===== config.mk =====
export PLATFORM = ihp-sg13g2
export DESIGN_NAME = ppu_fb_writer
export DESIGN_NICKNAME = d
export VERILOG_FILES = /design/src/rtl/ppu_pkg.sv /design/src/rtl/ppu_fb_fifo.sv /design/src/rtl/ppu_fb_writer.sv
export SDC_FILE = /design/constraint.sdc
export NUM_CORES = 1
export LEC_CHECK = 0
export BUFFER_PORTS_ARGS = -buffer_cell sg13g2_buf_2
export CAP_MARGIN = 20
export CORE_MARGIN = 20
export CORE_UTILIZATION = 49
export CTS_BUF_LIST = sg13g2_buf_8
export DETAILED_ROUTE_END_ITERATION = 10
export GPL_ROUTABILITY_DRIVEN = 0
export HOLD_SLACK_MARGIN = 0.03
export PLACE_DENSITY = 0.69
export SLEW_MARGIN = 15
export SYNTH_ARGS = -nofsm -noshare
export SYNTH_HDL_FRONTEND = slang
export SYNTH_HIERARCHICAL = 1
export SYNTH_SLANG_ARGS = --single-unit

===== constraint.sdc =====
create_clock -name clk -period 2.1 [get_ports clk]
set_input_delay 0.105 -clock clk [delete_from_list [all_inputs] [get_ports clk]]
set_output_delay 0.105 -clock clk [all_outputs]
set_load 0.05 [all_outputs]

===== src/rtl/ppu_pkg.sv =====
// Shared PPU definitions: mode encodings, LCD geometry and frame-writer FSM states.
// Pure declarations; no latency and no backpressure.
package ppu_pkg;

  typedef enum logic [1:0] {
    H_BLANK = 2'd0,
    V_BLANK = 2'd1,
    SCAN    = 2'd2,
    DRAW    = 2'd3
  } ppu_mode_e;

  typedef enum logic [1:0] {
    IDLE   = 2'd0,
    ACTIVE = 2'd1,
    DRAIN  = 2'd2
  } frame_state_e;

  localparam logic [7:0] LCD_W             = 8'd160;
  localparam logic [7:0] LCD_H             = 8'd144;
  localparam logic [7:0] FB_BYTES_PER_LINE = 8'd40;

endpackage


===== src/rtl/ppu_fb_fifo.sv =====
// Synchronous FIFO, head visible combinationally; push-to-head latency one cycle.
// A push into a full FIFO is taken only when a pop happens on the same edge.
module ppu_fb_fifo #(
  parameter int W     = 8,
  parameter int DEPTH = 4
) (
  input  logic         clk,
  input  logic         rst,
  input  logic         push,
  input  logic [W-1:0] din,
  input  logic         pop,
  output logic         full,
  output logic         empty,
  output logic [W-1:0] head
);

  localparam int AW = $clog2(DEPTH);

  logic [W-1:0] mem [DEPTH];
  logic [AW:0]  wr_ptr;
  logic [AW:0]  rd_ptr;
  logic         do_pop;
  logic         do_push;

  assign empty   = (wr_ptr == rd_ptr);
  assign full    = (wr_ptr[AW] != rd_ptr[AW]) && (wr_ptr[AW-1:0] == rd_ptr[AW-1:0]);
  assign do_pop  = pop && !empty;
  assign do_push = push && (!full || do_pop);
  assign head    = mem[rd_ptr[AW-1:0]];

  // Storage is cleared on reset so the head reads zero out of reset.
  always_ff @(posedge clk) begin
    if (rst) begin
      wr_ptr <= '0;
      rd_ptr <= '0;
      for (int i = 0; i < DEPTH; i++) mem[i] <= '0;
    end else begin
      if (do_push) begin
        mem[wr_ptr[AW-1:0]] <= din;
        wr_ptr              <= wr_ptr + 1'b1;
      end
      if (do_pop) rd_ptr <= rd_ptr + 1'b1;
    end
  end

endmodule


===== src/rtl/ppu_fb_writer.sv =====
// Packs PPU pixels four per byte into frame-buffer writes (BGP mapping under PPU_FB_PALETTE_EN).
// Byte visible one cycle after its 4th pixel; fb_ready stalls the FIFO head, overflow drops and flags.
module ppu_fb_writer
  import ppu_pkg::*;
#(
  parameter int FIFO_DEPTH = 4,
  parameter int FB_AW      = 13
) (
  input  logic             clk,
  input  logic             rst,
  input  logic [1:0]       px_in,
  input  logic             px_valid,
  input  logic [1:0]       ppu_mode,
  input  logic [7:0]       ly,
  input  logic [7:0]       bgp,
  output logic             fb_wr_en,
  output logic [FB_AW-1:0] fb_addr,
  output logic [7:0]       fb_data,
  input  logic             fb_ready,
  output logic             frame_done,
  output logic             px_drop,
  output logic             fifo_ovf
);

  ppu_mode_e    mode_cur;
  ppu_mode_e    mode_q;
  frame_state_e state_q;
  frame_state_e state_d;

  logic             draw_enter, draw_exit, vblank_enter, in_draw;
  logic [7:0]       x_q, x_eff;
  logic [7:0]       pack_q, pack_next;
  logic [1:0]       shade, k;
  logic             px_ok, accept, reject, byte_done, flush, push_req, ovf_evt;
  logic [FB_AW-1:0] ly_w, line_base, wr_addr;
  logic [FB_AW+7:0] push_dat, head;
  logic             full, empty;
  logic             unused_bgp;

  assign mode_cur   = ppu_mode_e'(ppu_mode);
  assign unused_bgp = ^bgp;

  always_comb begin
    in_draw      = (mode_cur == DRAW);
    draw_enter   = in_draw && (mode_q != DRAW);
    draw_exit    = (mode_q == DRAW) && !in_draw;
    vblank_enter = (mode_cur == V_BLANK) && (mode_q != V_BLANK);
    // A pixel on the DRAW-entry cycle is column 0 of the new line.
    x_eff        = draw_enter ? 8'd0 : x_q;
    px_ok        = (x_eff < LCD_W) && (ly < LCD_H);
    accept       = px_valid && in_draw && px_ok;
    reject       = px_valid && in_draw && !px_ok;
    k            = x_eff[1:0];
`ifdef PPU_FB_PALETTE_EN
    shade        = bgp[{px_in, 1'b0} +: 2];
`else
    shade        = px_in;
`endif
    // First pixel of a byte lands in the MSBs: shift by 2*(3-k).
    pack_next    = pack_q | (8'(shade) << {~k, 1'b0});
    byte_done    = accept && (k == 2'd3);
    flush        = draw_exit && (x_q[1:0] != 2'd0);
    push_req     = byte_done || flush;
    ly_w         = FB_AW'(ly);
    line_base    = (ly_w << 5) + (ly_w << 3);
    wr_addr      = line_base + FB_AW'(x_eff[7:2]);
    push_dat     = {wr_addr, (byte_done ? pack_next : pack_q)};
    ovf_evt      = push_req && full && !fb_ready;
  end

  always_ff @(posedge clk) begin
    if (rst) begin
      mode_q   <= H_BLANK;
      x_q      <= 8'd0;
      pack_q   <= 8'd0;
      px_drop  <= 1'b0;
      fifo_ovf <= 1'b0;
    end else begin
      mode_q <= mode_cur;
      if (accept)          x_q <= x_eff + 8'd1;
      else if (draw_enter) x_q <= 8'd0;
      if (push_req)        pack_q <= 8'd0;
      else if (accept)     pack_q <= pack_next;
      if (reject)  px_drop  <= 1'b1;
      if (ovf_evt) fifo_ovf <= 1'b1;
    end
  end

  ppu_fb_fifo #(
    .W     (FB_AW + 8),
    .DEPTH (FIFO_DEPTH)
  ) u_fifo (
    .clk   (clk),
    .rst   (rst),
    .push  (push_req),
    .din   (push_dat),
    .pop   (fb_ready),
    .full  (full),
    .empty (empty),
    .head  (head)
  );

  assign fb_wr_en = !empty;
  assign fb_addr  = head[FB_AW+7:8];
  assign fb_data  = head[7:0];

  always_ff @(posedge clk) begin
    if (rst) state_q <= IDLE;
    else     state_q <= state_d;
  end

  always_comb begin
    state_d = state_q;
    case (state_q)
      IDLE:    if (draw_enter && (ly == 8'd0)) state_d = ACTIVE;
      ACTIVE:  if (vblank_enter)               state_d = DRAIN;
      DRAIN:   if (empty)                      state_d = IDLE;
      default:                                 state_d = IDLE;
    endcase
  end

  always_comb begin
    frame_done = (state_q == DRAIN) && empty;
  end

endmodule


==> results of run 1 <==
## worst max-delay path, delay by kind of cell
kind | cells | cell delay, ns
AOI/OAI and AO/OA | 5 | 0.69
and+or+nand+nor | 3 | 0.54
buffers and inverters | 4 | 0.82
## power breakdown
group,internal (mW),total [mW],switching (mW)
registers,2.95,2.95,0.00299
logic,0.0574,0.183,0.126
clock network,1.72,2.52,0.799
total,4.73,5.66,0.928
## Yosys cell counts
library cell	number	area, µm²
buf_1	29	210
xnor2_1	18	261
mux2_1	38	689
buf_2	7	63.5
nor4_1	2	21.8
buf_4	5	72.6
nand3_1	55	499
or3_1	5	63.5
inv_1	54	294
nor3_1	7	63.5
a21o_1	14	178
a221oi_1	8	116
or4_1	1	14.5
nor3_2	1	16.3
nand3b_1	2	25.4
nand2_1	20	145
nor4_2	1	21.8
o21ai_1	67	608
nor2b_1	52	472
nor2_1	23	167
nand2_2	2	21.8
and4_1	2	29.0
a22oi_1	2	21.7
nand4_1	13	142
a21oi_1	25	227
nand2b_1	13	118
buf_16	2	90.7
mux4_1	21	800
buf_8	8	189
and3_1	5	63.5
or2_1	3	27.2
tiehi	2	14.5
xor2_1	5	72.6
and2_1	11	99.8
dfrbpq_1	114	5580
## logic make-up (layout without fill, tap and decap cells)
| kind of cell | Yosys count | after routing |
|---|---|---|
| other cells | 2 | 114 |
| simple gates | 218 | 218 |
| compound gates | 116 | 116 |
| flops | 114 | 114 |
| mux | 59 | 59 |
| buf+inv | 105 | 225 |
| xor+xnor | 23 | 23 |
## registers in the layout, indices dropped and copies added (netlist names), named ones only
name and flops:
u_fifo/wr_ptr 3, mode_q 2, u_fifo/mem 84, x_q 8
px_drop 1, pack_q 8, u_fifo/rd_ptr 3, state_q 2
fifo_ovf 1
## layout by cell type (no fill, tap or decap), drive strengths merged
master	n
a21o	14
a21oi	25
a221oi	8
a22oi	2
and2	11
and3	5
and4	2
buf	152
dfrbpq	114
dlygate4sd3	5
inv	68
mux2	38
mux4	21
nand2	22
nand2b	13
nand3	55
nand3b	2
nand4	13
nor2	23
nor2b	52
nor3	8
nor4	3
o21ai	67
or2	3
or3	5
or4	1
tiehi	114
xnor2	18
xor2	5
## routing by layer
metal | vias up | GRT usage, %
Metal5 | - | 0
Metal2 | 2338 | 19.6
Metal4 | 0 | 0
Metal3 | 159 | 12.7
Metal1 | 2648 | -
## repair_timing
| item | CTS | global route |
|---|---|---|
| endpoints found under the hold margin | 9 | 0 |
| setup buffers | 0 | 5 |
| endpoints found under the setup margin | 0 | 29 |
| hold buffers | 5 | 0 |
| gates resized for setup | 0 | 4 |
## stage by stage
stage,util (%),cells,area (µm²),hold slack (ns)
after detailed placement,55.6,796,12500,0.275
after global routing,61.6,869,13900,0.0730
after CTS,61.4,864,13800,0.0582
after floorplan,-,749,12300,0.195
final,61.6,869,13900,0.0691
after global placement,55.6,796,12500,0.260
## final cells by class
| type | count | area (µm²) |
|---|---|---|
| fill | 1142 | 8640 |
| sequential | 114 | 5590 |
| multi-input combinational | 416 | 4990 |
| clock buffer | 49 | 1160 |
| timing repair buffer | 108 | 934 |
| tie | 114 | 827 |
| inverter | 54 | 294 |
| clock inverter | 14 | 76.2 |
## worst paths after layout
kind	slack, ns	to
max reg2reg	0.17	u_fifo/mem[2][18]
min	0.07	fifo_ovf
min reg2reg	0.28	state_q[0]
max	0.13	u_fifo/mem[3][13]
==> impl_results.md, run 1 <==
* Critical Path, Cell by Cell: dlygate4sd3_1 > buf_2 > and2_1 > a21o_1 > and4_1 > o21ai_1 > a21oi_1 > buf_1 > and3_1 > a21o_1 > buf_1 > o21ai_1
* Routed Metal2 length at between 10000 and 15000 µm
* Setup violators final at 0
* Synth Register Bits at ~110
* Hold Path Class: primary input to flip-flop
* Critical path's slowest cell: dlygate4sd3_1
* Post-synthesis compound-gate area fraction at 10.0%
* Fin crit period at 1.97 ns
* Worst rel slew slack at between 80% and 90%
* Status: finished, violations left
* Cell leakage power at just over 600 nW
* Metal4 routed WL at 830 µm
* Final period util at approximately 94%
* Hold Violations, Final at 0
* Top sig layer: Metal4
* Detailed Place HPWL at about 16000 µm
* Initial antenna violation count at 0
* Die W at 193 µm
* Row count at 39
* Critical Path RT at 2.27 ns
* Root Driver: buf_8
* RR Startpoint: x_q[6]
* Core footprint at 22500 µm²
* Failing checks: fanout limit
* First-pass GRT wire length at approximately 34000 µm
* Crit path launch type: primary input
* Design Power at 5.66 mW
* Max-fanout violation count at 1
* VDD IR max at ~4.8 mV
* Total Routing Usage GR at roughly 7.9%
* Total CTS buffers at 49
* Mapped cell area at 11500 µm²
* Setup Slack @ Placement at between 0.1 and 0.15 ns
* Unrepaired setup endpoints after global routing: false
* Net count, final at around 880
* DIE HEIGHT at roughly 190 µm
* Yosys warnings at 4
* Max cap viols at 0
* Seq/Total Area, Yosys at about half
* XOR/XNOR share of the synthesized area at under 10%
* Avg Inst Size Synth at roughly 18 µm²
* Post-synthesis cell type count at 35
* Share of cells above drive strength 1 at approximately an eighth
* Post-DR wirelength/cell at about 25 µm
* Largest family of logic cells by synthesized area: simple AND/OR/NAND/NOR gates
* Vias/cell at 5.92
* Slew Limit Fails at 0
* Pre-Repair DR Iteration Count at 4
* Crit path largest cell delay at roughly 0.34 ns
* Mapped Cells at around 640
* Starting Density at between 50% and 60%
* Pwr Density at 408 nW/µm²
* Clock tree buffer depth at 3
* CP Max Fanout at 7
* Post-DRT Antenna Nets at 0
* CP startpoint: ppu_mode[0]
* Endpoint class of the critical path: flip-flop
* H-tree levels at 5
* Largest net degree at the start of global routing at 17
* DRC viols at 0
* Simple-gate portion of the synthesized area at around 17%
* Area Growth Syn to Fin at 20.5%
* R2R cell count at 9
* Gr ovfl total at 0
* I/O Buffers at 40
* Worst hold path depth at 4
* # diodes at 0
* FMAX at approximately 0.51 GHz
* Worst Tran Pin Value at around 0.42 ns
* Final worst setup slack at 0.132 ns
* Final wirelength at 21500 µm
* Vias in the first global route at ~5300
* Drt initial violations at ~250
* Metal3 wire length at between 9000 and 10000 µm
* Die area at roughly 37000 µm²
* # IOs at 49
* CTS sink cnt at between 100 and 150
* Multiplexer area fraction after synthesis at between 10% and 20%
* Setup_tns at 0 ns
* Kind of critical path: primary input to flip-flop
* Hold Startpoint: fb_ready
* TritonCTS clock tree: built
* Clock transition at path regs at approximately 0.02 ns
* Via count at slightly above 5000
* Worst endpoint data arrival time at between 2 and 2.5 ns
* Clock insertion delay at the later pin of the skew report at ~0.3 ns
* Tap cells at 0
* Worst Skew at ~0.0084 ns
Power figures use the tool's default switching activity.
==> inputs of run 2 (changes only) <==
- CORE_MARGIN: 20 -> not set
- CORE_UTILIZATION: 49 -> 61
- PLACE_DENSITY: 0.69 -> 0.83
==> impl_results.md, run 2 (synthesis gave the netlist of run 1 again) <==
* Metal2 usage at between 20 and 30%
* Worst path bufs/invs at 3
* Drt initial violations at 446
* Post-DR wirelength/cell at approximately 27 µm
* Hold Path Class: primary input to flip-flop
* Slew Limit Fails at 0
* Max-fanout violation count at 1
* Critical Path, Cell by Cell: dlygate4sd3_1 > buf_2 > and2_1 > a21o_1 > and4_1 > o21ai_1 > a21oi_1 > nor2b_1 > and4_1 > buf_4 > mux2_1
* Gr ovfl total at 0
* TritonCTS clock tree: built
* Via count at 5409
* GR Layer Usage Metal4 at 0.644%
* Area Growth Syn to Fin at 20.0%
* Die W at around 170 µm
* Root Driver: buf_8
* Final period util at 95.3%
* Worst Tran Pin Value at between 0.3 and 0.4 ns
* Critical path's top delay family: simple AND/OR/NAND/NOR gates
* Most used cell along the critical path: and4_1
* Worst endpoint data arrival time at around 2.2 ns
* Kind of critical path: primary input to flip-flop
* Worst Skew at slightly above 0.009 ns
* Net count, final at between 800 and 900
* Vias/cell at ~6.3
* GRT busiest layer: Metal2
* Critical path's slowest cell: and4_1
* Detailed Place HPWL at between 15000 and 20000 µm
* First-pass GRT wire length at 36400 µm
* Tap cells at 0
* DRC viols at 0
* Critical Path RT at 2.27 ns
* CTS sink cnt at roughly 110
* Clock tree buffer depth at 3
* Clock transition at path regs at approximately 0.020 ns
* Endpoint class of the critical path: flip-flop
* Total Routing Usage GR at a little over a tenth
* Share of cells above drive strength 1 at ~12%
* Max cap viols at 0
* VDD IR max at about 14 mV
* Total CTS buffers at just under 50
* Post-DRT Antenna Nets at 0
* Initial antenna violation count at 0
* CP Max Fanout at 8
* # IOs at a little under 50
* Fin crit period at between 2 and 2.5 ns
* Status: finished, violations left
* Failing checks: fanout limit
* Crit path launch type: primary input
* Hold Violations, Final at 0
* Final Core Density at between 70% and 80%
* Row count at 35
* Max reg flops at 84
* Metal3 Use GR at ~15%
* Core footprint at between 15000 and 20000 µm²
* Pwr Density at between 400 and 500 nW/µm²
* H-tree levels at 5
* Clock insertion delay at the later pin of the skew report at 0.30 ns
* Pre-Repair DR Iteration Count at 5
* Largest net degree at the start of global routing at 17
* Leading registers by flop count: u_fifo/mem: 84 flops, pack_q: 8 flops, x_q: 8 flops
* Worst rel slew slack at roughly 86%
* Most frequent cells in the layout: 114 x dfrbpq_1, 114 x tiehi, 68 x inv_1
* Die area at approximately 30000 µm²
* I/O Buffers at 40
* Final wirelength at roughly 23000 µm
* Final worst setup slack at between 0.09 and 0.1 ns
* # diodes at 0
* Crit path largest cell delay at 0.42 ns
* Setup Slack @ Placement at ~0.15 ns
* FMAX at between 0.4 and 0.5 GHz
* Vias in the first global route at between 5000 and 6000
* DIE HEIGHT at 172 µm
* Setup violators final at 0
* Cell leakage power at 363 nW
* Starting Density at 63.6%
* Largest register by flop count: u_fifo/mem
## run 2: worst register-to-register path: stages (launching register included)
cell and delay [ns]:
dfrbpq_1 0.25, o21ai_1 0.12, a21o_1 0.13, and4_1 0.19
o21ai_1 0.07, a21oi_1 0.09, nor2b_1 0.16, and4_1 0.42
buf_4 0.25, mux2_1 0.18
## run 2: area by class of cell
cell class,instances,area (µm²)
sequential,114,5580
multi-input combinational,416,4980
fill,718,4290
clock buffer,49,1160
timing repair buffer,104,887
tie,114,827
inverter,54,294
clock inverter,14,76.2
## run 2: stage by stage
| stage | total power [mW] | area [µm²] | std cells | TNS, ns | hold WS, ns |
|---|---|---|---|---|---|
| floorplan | 3.10 | 12300 | 749 | 0 | 0.195 |
| global placement | 3.14 | 12500 | 794 | 0 | 0.260 |
| detailed placement | 3.15 | 12500 | 794 | 0 | 0.271 |
| CTS | 5.67 | 13800 | 861 | 0 | 0.0763 |
| global route | 5.83 | 13800 | 865 | -0.105 | 0.102 |
| finish | 5.69 | 13800 | 865 | 0 | 0.0901 |
## run 2: final timing paths
kind,depth (start not counted),end,start,slack [ns]
worst max-delay path,11,u_fifo/mem[1][7],ppu_mode[0],0.1
worst min-delay path,4,fifo_ovf,fb_ready,0.09
worst max register to register,9,u_fifo/mem[1][7],x_q[5],0.12
worst min register to register,1,state_q[0],state_q[1],0.28
## run 2: timing repair
| action | 4_1_cts | 5_1_grt |
|---|---|---|
| resized for setup | 0 | 2 |
| setup endpoints to repair | 0 | 21 |
| hold buffers | 4 | 0 |
| hold endpoints to repair | 4 | 0 |
| setup buffers | 0 | 4 |
## run 2: power by group
part | internal (mW) | switching (mW)
registers | 2.95 | 0.00304
logic | 0.0586 | 0.131
clock network | 1.72 | 0.829
total | 4.73 | 0.964
## run 2: layer usage
metal | wire (µm) | up-vias
Metal5 | 80 | -
Metal4 | 1170 | 8
Metal3 | 8930 | 231
Metal2 | 12700 | 2518
Metal1 | - | 2652
==> inputs of run 3 (changes only) <==
- RECOVER_POWER: not set -> 50
==> impl_results.md, run 3 (synthesis gave the netlist of run 1 again) <==
* Leading registers by flop count: u_fifo/mem: 84 flops, pack_q: 8 flops, x_q: 8 flops
* Drt initial violations at 470
* Starting Density at a little under two thirds
* Initial antenna violation count at 0
* Post-DR wirelength/cell at around 26 µm
* DIE HEIGHT at around 170 µm
* FMAX at between 0.5 and 0.6 GHz
* Clock transition at path regs at approximately 0.020 ns
* Total Routing Usage GR at 10.7%
* Endpoint class of the critical path: flip-flop
* Worst endpoint data arrival time at 2.14 ns
* First-pass GRT wire length at 36400 µm
* Worst Tran Pin Value at ~0.46 ns
* Clock insertion delay at the later pin of the skew report at roughly 0.30 ns
* Share of cells above drive strength 1 at roughly 9%
* Cell leakage power at roughly 360 nW
* RR Startpoint: x_q[5]
* CTS sink cnt at roughly 110
* Via count at 5343
* Largest net degree at the start of global routing at 17
* Max-fanout violation count at 1
* Vias in the first global route at roughly 5400
* Vias/cell at slightly above 6
* # IOs at 49
* Worst rel slew slack at between 80% and 90%
* Die area at between 20000 and 30000 µm²
* Post-DRT Antenna Nets at 0
* Critical Path RT at around 2.3 ns
* Gr ovfl total at 0
* Row count at 35
* Root Driver: buf_8
* DRC viols at 0
* Die W at around 170 µm
* CP startpoint: ppu_mode[0]
* Max cap viols at 0
* CP Max Fanout at 5
* Crit path launch type: primary input
* Slew Limit Fails at 0
* Worst Skew at about 0.01 ns
* Largest register by flop count: u_fifo/mem
* # diodes at 0
* Hold Violations, Final at 0
* Final period util at between 90% and 100%
* Hold Startpoint: fb_ready
* Final worst setup slack at roughly 0.12 ns
* Failing checks: fanout limit
* Setup Slack @ Placement at ~0.15 ns
* Core footprint at approximately 18000 µm²
* Final wirelength at 22900 µm
* Status: finished, violations left
* Tap cells at 0
* VDD IR max at between 10 and 15 mV
* Kind of critical path: primary input to flip-flop
* Setup violators final at 0
* Pwr Density at a little over 400 nW/µm²
* Most frequent cells in the layout: 114 x dfrbpq_1, 114 x tiehi, 75 x buf_1
* Fin crit period at between 1.5 and 2 ns
* TritonCTS clock tree: built
* Pre-Repair DR Iteration Count at 5
* Setup_tns at 0 ns
* Total CTS buffers at 49
* I/O Buffers at 40
* Detailed Place HPWL at approximately 16000 µm
* Area Growth Syn to Fin at 19.6%
* Net count, final at about 900
* Max reg flops at 84
* H-tree levels at 5
* Clock tree buffer depth at 3
* Hold Path Class: primary input to flip-flop
## run 3: metrics by stage
stage	instance area [µm²]	power (mW)	hold WS, ns	std cells	utilization (%)
after detailed placement	12500	3.15	0.271	794	68.9
after floorplan	12300	3.10	0.195	749	-
final	13800	5.69	0.0880	865	76.0
after global placement	12500	3.14	0.260	794	68.9
after CTS	13800	5.67	0.0763	861	76.1
after global routing	13800	5.83	0.102	865	76.0
## run 3: repair_timing
action / 4_1_cts / 5_1_grt
hold endpoints to repair: 4 / 0
hold buffers: 4 / 0
endpoints found under the setup margin: 0 / 21
setup buffers: 0 / 4
gates resized for setup: 0 / 2
## run 3: path summary, 6_finish.rpt
path | endpoint | slack (ns) | depth (start not counted)
max reg2reg | u_fifo/mem[2][17] | 0.14 | 10
min reg2reg | state_q[0] | 0.28 | 1
min | fifo_ovf | 0.09 | 4
max | u_fifo/mem[2][17] | 0.12 | 13
## run 3: final cells by class
cell class,count,area (µm²)
inverters,54,294
fillers,729,4340
clock inverters,14,76.2
repair buffers,104,842
clock buffers,49,1160
multi-input cells,416,4980
tie cells,114,827
flip-flops and latches,114,5580
## run 3: power breakdown
part	switching (mW)	total, mW	internal (mW)
combinational	0.132	0.190	0.0583
sequential	0.00300	2.95	2.95
clock	0.825	2.55	1.72
## run 3: critical path: stages
cell	delay, ns
dlygate4sd3_1	0.36
buf_2	0.09
and2_1	0.10
buf_1	0.12
a221oi_1	0.20
nand4_1	0.20
o21ai_1	0.17
buf_1	0.15
a21o_1	0.13
nand4_1	0.15
xnor2_1	0.19
nand3_1	0.11
o21ai_1	0.06
## run 3: per-layer routing
layer	up-vias	global-route usage [%]	share of wire, %	wire length (µm)
Metal5	-	0	0.21	49
Metal4	2	0.644	4.7	1060
Metal3	220	15.1	39	8910
Metal2	2470	28.6	56	12800
Metal1	2651	-	-	-
